==> src/rtl/spi_cmd_ctrl.sv <==
// spi_cmd_ctrl: host command sequencer between the SPI byte slave and the
// ADC capture engine. Parses 5A-framed commands one byte at a time, holds the
// capture configuration, arms captures and streams buffer bytes or a status
// byte back on tx_data.
// Build option: define SPI_CMD_CHECKSUM_EN to require a fifth CONFIG payload
// byte equal to the XOR of the four payload bytes.
// ADDR_W is limited to 15 so the 16-bit host length field covers cap_len.
module spi_cmd_ctrl #(
   parameter int unsigned ADDR_W    = 12,
   parameter logic [7:0]  SYNC_BYTE = 8'h5A
) (
   input  logic              clk,
   input  logic              rstn,
   input  logic              frame_active,
   input  logic              rx_valid,
   input  logic [7:0]        rx_data,
   output logic [7:0]        tx_data,
   output logic              cap_start,
   output logic [7:0]        cap_div,
   output logic [ADDR_W:0]   cap_len,
   output logic [7:0]        trig_level,
   input  logic              cap_busy,
   input  logic              cap_done,
   output logic [ADDR_W-1:0] buf_raddr,
   input  logic [7:0]        buf_rdata,
   output logic [7:0]        err_cnt
);

   localparam logic [7:0] OP_CONFIG = 8'h01;
   localparam logic [7:0] OP_ARM    = 8'h02;
   localparam logic [7:0] OP_READ   = 8'h03;
   localparam logic [7:0] OP_STATUS = 8'h04;

`ifdef SPI_CMD_CHECKSUM_EN
   localparam int unsigned PAY_N = 5;
`else
   localparam int unsigned PAY_N = 4;
`endif
   // All payload bytes except the last are held; the last is used straight off rx_data.
   localparam int unsigned PAY_STORE = PAY_N - 1;
   localparam logic [2:0]  LAST_IDX  = 3'(PAY_N - 1);
   localparam logic [ADDR_W:0] LEN_MAX = {1'b1, {ADDR_W{1'b0}}};

   typedef enum logic [2:0] {
      S_IDLE,
      S_OPC,
      S_CFG,
      S_READ,
      S_STAT
   } state_t;

   state_t            state_reg;
   logic [2:0]        pay_idx_reg;
   logic [7:0]        tx_data_reg;
   logic              cap_start_reg;
   logic [7:0]        cap_div_reg;
   logic [ADDR_W:0]   cap_len_reg;
   logic [7:0]        trig_level_reg;
   logic [ADDR_W-1:0] buf_raddr_reg;
   logic [7:0]        err_cnt_reg;
   logic              done_sticky_reg;
   logic              cfg_valid_reg;
   logic              rd_p1_reg;
   logic              rd_p2_reg;

   logic              byte_evt;
   logic [7:0]        pay_byte [PAY_STORE];
   logic [7:0]        cfg_div_next;
   logic [15:0]       cfg_len_raw;
   logic [ADDR_W:0]   cfg_len_next;
   logic [7:0]        cfg_trig_next;
   logic              cfg_ok;
   logic [7:0]        err_cnt_next;
   logic [7:0]        status_byte;
   logic [ADDR_W:0]   len_m1;
   logic              raddr_last;

   // A byte only counts while the frame is open; a closed frame aborts instead.
   assign byte_evt = rx_valid & frame_active;

   // Payload byte store, one register per payload position.
   genvar gi;
   generate
      for (gi = 0; gi < PAY_STORE; gi++) begin : g_pay
         logic [7:0] byte_reg;

         // Latch payload position gi when it arrives during CONFIG collection.
         always_ff @(posedge clk or negedge rstn) begin
            if (!rstn)
               byte_reg <= 8'h00;
            else if (byte_evt && (state_reg == S_CFG) && (pay_idx_reg == 3'(gi)))
               byte_reg <= rx_data;
         end

         assign pay_byte[gi] = byte_reg;
      end
   endgenerate

   // Decode the candidate configuration as it stands on the final payload byte.
   always_comb begin
      cfg_div_next = pay_byte[0];
      cfg_len_raw  = {pay_byte[2], pay_byte[1]};
`ifdef SPI_CMD_CHECKSUM_EN
      cfg_trig_next = pay_byte[3];
      cfg_ok = (cfg_len_raw != 16'h0000) &&
               (rx_data == (pay_byte[0] ^ pay_byte[1] ^ pay_byte[2] ^ pay_byte[3]));
`else
      cfg_trig_next = rx_data;
      cfg_ok = (cfg_len_raw != 16'h0000);
`endif
      // Oversized lengths clamp to the full buffer rather than being rejected.
      if (cfg_len_raw > 16'(LEN_MAX))
         cfg_len_next = LEN_MAX;
      else
         cfg_len_next = cfg_len_raw[ADDR_W:0];
   end

   // Error counter sticks at its top value.
   always_comb begin
      err_cnt_next = err_cnt_reg;
      if (err_cnt_reg != 8'hFF)
         err_cnt_next = err_cnt_reg + 8'd1;
   end

   // Status snapshot and end-of-read detection.
   always_comb begin
      status_byte = {4'h0, cfg_valid_reg, (err_cnt_reg != 8'h00), done_sticky_reg, cap_busy};
      len_m1      = cap_len_reg - {{ADDR_W{1'b0}}, 1'b1};
      raddr_last  = ({1'b0, buf_raddr_reg} == len_m1);
   end

   // Command FSM with registered outputs; everything moves on a byte boundary
   // except the abort, the read-data pipeline and the done flag.
   always_ff @(posedge clk or negedge rstn) begin
      if (!rstn) begin
         state_reg       <= S_IDLE;
         pay_idx_reg     <= 3'd0;
         tx_data_reg     <= 8'h00;
         cap_start_reg   <= 1'b0;
         cap_div_reg     <= 8'd1;
         cap_len_reg     <= LEN_MAX;
         trig_level_reg  <= 8'h80;
         buf_raddr_reg   <= '0;
         err_cnt_reg     <= 8'h00;
         done_sticky_reg <= 1'b0;
         cfg_valid_reg   <= 1'b0;
         rd_p1_reg       <= 1'b0;
         rd_p2_reg       <= 1'b0;
      end else begin
         cap_start_reg <= 1'b0;
         rd_p1_reg     <= 1'b0;
         rd_p2_reg     <= rd_p1_reg;
         // Buffer data lands two cycles after the advancing byte: one for the
         // address register, one for the RAM's registered read.
         if (rd_p2_reg)
            tx_data_reg <= buf_rdata;
         if (cap_done)
            done_sticky_reg <= 1'b1;

         if (!frame_active) begin
            state_reg   <= S_IDLE;
            pay_idx_reg <= 3'd0;
            tx_data_reg <= 8'h00;
            rd_p2_reg   <= 1'b0;
         end else if (rx_valid) begin
            // Slots not carrying status or buffer data send zero.
            tx_data_reg <= 8'h00;
            case (state_reg)
               S_IDLE: begin
                  if (rx_data == SYNC_BYTE)
                     state_reg <= S_OPC;
               end
               S_OPC: begin
                  state_reg <= S_IDLE;
                  case (rx_data)
                     OP_CONFIG: begin
                        state_reg   <= S_CFG;
                        pay_idx_reg <= 3'd0;
                     end
                     OP_ARM: begin
                        if (cap_busy) begin
                           err_cnt_reg <= err_cnt_next;
                        end else begin
                           cap_start_reg   <= 1'b1;
                           // Overrides a cap_done landing in this same cycle.
                           done_sticky_reg <= 1'b0;
                        end
                     end
                     OP_READ: begin
                        if (cap_busy) begin
                           err_cnt_reg <= err_cnt_next;
                        end else begin
                           state_reg     <= S_READ;
                           buf_raddr_reg <= '0;
                           rd_p1_reg     <= 1'b1;
                        end
                     end
                     OP_STATUS: begin
                        state_reg   <= S_STAT;
                        tx_data_reg <= status_byte;
                     end
                     default: err_cnt_reg <= err_cnt_next;
                  endcase
               end
               S_CFG: begin
                  if (pay_idx_reg == LAST_IDX) begin
                     state_reg <= S_IDLE;
                     if (cfg_ok) begin
                        cap_div_reg    <= cfg_div_next;
                        cap_len_reg    <= cfg_len_next;
                        trig_level_reg <= cfg_trig_next;
                        cfg_valid_reg  <= 1'b1;
                     end else begin
                        err_cnt_reg <= err_cnt_next;
                     end
                  end else begin
                     pay_idx_reg <= pay_idx_reg + 3'd1;
                  end
               end
               S_READ: begin
                  // Received bytes are don't-care; each boundary advances the stream.
                  if (raddr_last) begin
                     state_reg <= S_IDLE;
                  end else begin
                     buf_raddr_reg <= buf_raddr_reg + {{(ADDR_W-1){1'b0}}, 1'b1};
                     rd_p1_reg     <= 1'b1;
                  end
               end
               S_STAT: state_reg <= S_IDLE;
               default: state_reg <= S_IDLE;
            endcase
         end
      end
   end

   assign tx_data    = tx_data_reg;
   assign cap_start  = cap_start_reg;
   assign cap_div    = cap_div_reg;
   assign cap_len    = cap_len_reg;
   assign trig_level = trig_level_reg;
   assign buf_raddr  = buf_raddr_reg;
   assign err_cnt    = err_cnt_reg;

endmodule

==> config.mk <==
export PLATFORM = ihp-sg13g2
export DESIGN_NAME = spi_cmd_ctrl
export DESIGN_NICKNAME = d
export VERILOG_FILES = /design/src/rtl/spi_cmd_ctrl.sv
export SDC_FILE = /design/constraint.sdc
export NUM_CORES = 1
export LEC_CHECK = 0
export CAP_MARGIN = 20
export CELL_PAD_IN_SITES_DETAIL_PLACEMENT = 1
export CELL_PAD_IN_SITES_GLOBAL_PLACEMENT = 2
export CORE_MARGIN = 30
export CORE_UTILIZATION = 35
export DETAILED_ROUTE_END_ITERATION = 8
export DONT_BUFFER_PORTS = 1
export PLACE_DENSITY_LB_ADDON = 0.1
export SETUP_SLACK_MARGIN = 0.05
export SYNTH_ARGS = -nofsm -noshare
export SYNTH_HDL_FRONTEND = slang
export SYNTH_SLANG_ARGS = --single-unit
==> constraint.sdc <==
create_clock -name clk -period 2.9 [get_ports clk]
set_input_delay 0.435 -clock clk [delete_from_list [all_inputs] [get_ports clk]]
set_output_delay 0.435 -clock clk [all_outputs]
set_load 0.02 [all_outputs]
==> impl_metrics.json <==
{
  "status": "finished, violations left",
  "violations": "max-fanout violations",
  "synth_cell_types": 38,
  "multi_input_area_um2": 3570,
  "synth_top_area_cell": "dfrbpq_1",
  "dp_hpwl_um": 14800,
  "end_kind": "register",
  "arrival_ns": 2.14,
  "finalSetupViolCount": 0,
  "tns_ns": 0,
  "routedWlPerCell_um": 40.0,
  "metal3_length_um": 8940,
  "drive_gt1_share_pct": 5.97,
  "cts_hold_buf": 0,
  "metal2Wirelength_um": 10300,
  "ys_seq_area_share_pct": 52.4,
  "path_class": "reg2reg",
  "ant_nets": 0,
  "layout_commonest_cell": "dfrbpq_1",
  "finalCritPeriodShare_pct": 67.4,
  "synthDominantCellAreaShare_pct": 52.4,
  "clk_root_buffer_cell": "buf_8",
  "postSynthCellCount": 484,
  "antenna_cells": 0,
  "place_congestion": 0.521,
  "cts.path.max_buffers": 2,
  "syn-cell-area_um2": 8590,
  "clkTransAtPathRegs_ns": 0.03,
  "cts_inserted_buffers": 17,
  "fin_crit_ns": 1.96,
  "final_area_um2": 9150,
  "synthToLayoutAreaGrowth_pct": 6.48,
  "antenna_found_initial": 0,
  "nWellTaps": 0,
  "required_ns": 3.09,
  "fmax_mhz": 511,
  "grt_usage_pct": 5.59,
  "holdWs_ns": 0.221,
  "io_buffers": 0,
  "cp_common_cell": "nor2b_1",
  "yosysWarnings": 1,
  "rsz0062_at_grt": "no",
  "slew_headroom_pct": 70.4,
  "die-area_um2": 47000,
  "peakVddDrop_mv": 5.18,
  "place_area_um2": 8380,
  "final-seq-area_um2": 4510,
  "post-cts-setup-buffers": 0,
  "fill_cells": 1634,
  "syn-num-nets": 506,
  "critPathMaxStageDelay_ns": 0.56,
  "cp_slowest_cell": "nor4_1",
  "vias": 3478,
  "leakagePower_nw": 949,
  "dp.cells": 465,
  "finalNetCount": 506,
  "cts_tree": "done",
  "final_cell_mix": "dfrbpq_1 (92), inv_1 (40), mux2_1 (38)",
  "start_util_pct": 35.5,
  "max_cap_viol_count": 0,
  "syn_avg_cell_area_um2": 17.8,
  "maxSlewViolCount": 0,
  "metal4_length_um": 204,
  "finalNonFillerCells": 486,
  "drv_fanout": 1,
  "grt_max_degree": 93,
  "synthTopCellsByArea": "dfrbpq_1 (52%), mux2_1 (8.0%), o21ai_1 (3.8%), nand2_1 (2.8%), a22oi_1 (2.5%)",
  "hold_viol_final": 0,
  "ioPinCount": 80,
  "startpoint_type": "register",
  "powerDensity_nw_per_um2": 434,
  "core_um2": 24200,
  "grt_pass1_vias": 3755,
  "synth_ff_type": "dfrbpq_1",
  "skew_ns": 0.00422,
  "cts.sinks": 92,
  "finalWirelength_um": 19400,
  "topRoutingLayerUsed": "Metal4",
  "drtIter0Drc": 185,
  "grt_first_pass_wirelength_um": 29100,
  "path_cells": "nor2b_1 > nor2b_1 > and2_1 > nand3_1 > nor4_1 > buf_1 > a22oi_1 > inv_1",
  "largest_reg_flops": 16,
  "hold_path_class": "in2reg",
  "cts.repair.resized": 0,
  "vias_per_cell": 7.16,
  "worstPathMaxFanout": 8,
  "die_h_um": 217,
  "clock_latency_ns": 0.30,
  "row_count": 41,
  "synth_seq_cells": 92,
  "grt-ovfl-total": 0,
  "tightest_slew_ns": 0.741,
  "drtPass1Iterations": 4,
  "htreeDepth": 4,
  "die-width_um": 217,
  "drcViolationCount": 0
}
==> critical path: cells and delay by family, from the launching register on <==
| family | cells | cell delay (ns) |
|---|---|---|
| AOI/OAI and AO/OA | 1 | 0.08 |
| and+or+nand+nor | 5 | 1.22 |
| buffers and inverters | 2 | 0.27 |
| DFF | 1 | 0.27 |
==> path summary, 6_finish.rpt <==
| path | from | end | slack (ns) | cells after the start |
|---|---|---|---|---|
| worst max-delay path | state_reg[1] | cap_len[2] | 0.94 | 8 |
| worst min-delay path | rx_data[7] | trig_level[7] | 0.22 | 1 |
| worst max register to register | state_reg[1] | cap_len[2] | 0.94 | 8 |
| worst min register to register | rd_p1_reg | rd_p2_reg | 0.28 | 1 |
| max in group asynchronous | rstn | cap_len[10] | 2.59 | 0 |
| min in group asynchronous | rstn | err_cnt[1] | 0.24 | 0 |
==> layer usage <==
layer	vias to the layer above	global-route usage, %
Metal1	1764	-
Metal2	1670	13.7
Metal3	44	9.11
Metal4	0	0
Metal5	-	0
==> final cells by class <==
cell class,count,share of cell area [%]
Timing Repair Buffer,14,1.11
Multi-Input combinational cell,322,39.0
Sequential cell,92,49.2
Inverter,37,2.26
Clock buffer,17,8.19
Clock inverter,4,0.238
==> stage by stage <==
step | worst slack (ns) | util, % | power (mW)
2_1_floorplan | 1.22 | - | 2.61
3_3_place_gp | 0.945 | 34.7 | 2.77
3_5_place_dp | 0.906 | 34.7 | 2.77
4_1_cts | 0.907 | 37.9 | 4.02
5_1_grt | 0.703 | 37.9 | 4.14
6_report | 0.944 | 37.9 | 3.97
==> where the power goes <==
part / switching (mW) / internal [mW]
logic: 0.234 / 0.222
registers: 0.226 / 2.06
clock network: 0.396 / 0.830
==> cell usage after synthesis, types with 7 or more instances <==
master	n
a21o_1	9
a21oi_1	18
a22oi_1	20
and2_1	14
buf_1	24
dfrbpq_1	92
inv_1	36
mux2_1	38
nand2_1	33
nand2b_1	20
nand3_1	17
nand4_1	10
nor2_1	17
nor2b_1	7
nor3_1	15
nor4_1	13
o21ai_1	36
xnor2_1	13
==> logic make-up after synthesis <==
group / Yosys count / synth area share [%]
AO/OA/AOI/OAI: 87 / 10.2
XOR/XNOR: 19 / 3.21
buffers and inverters: 70 / 6.08
flip-flops: 92 / 52.4
multiplexers: 39 / 8.25
AND/OR/NAND/NOR: 177 / 19.8
No activity file was read; power rests on OpenSTA's default activity.
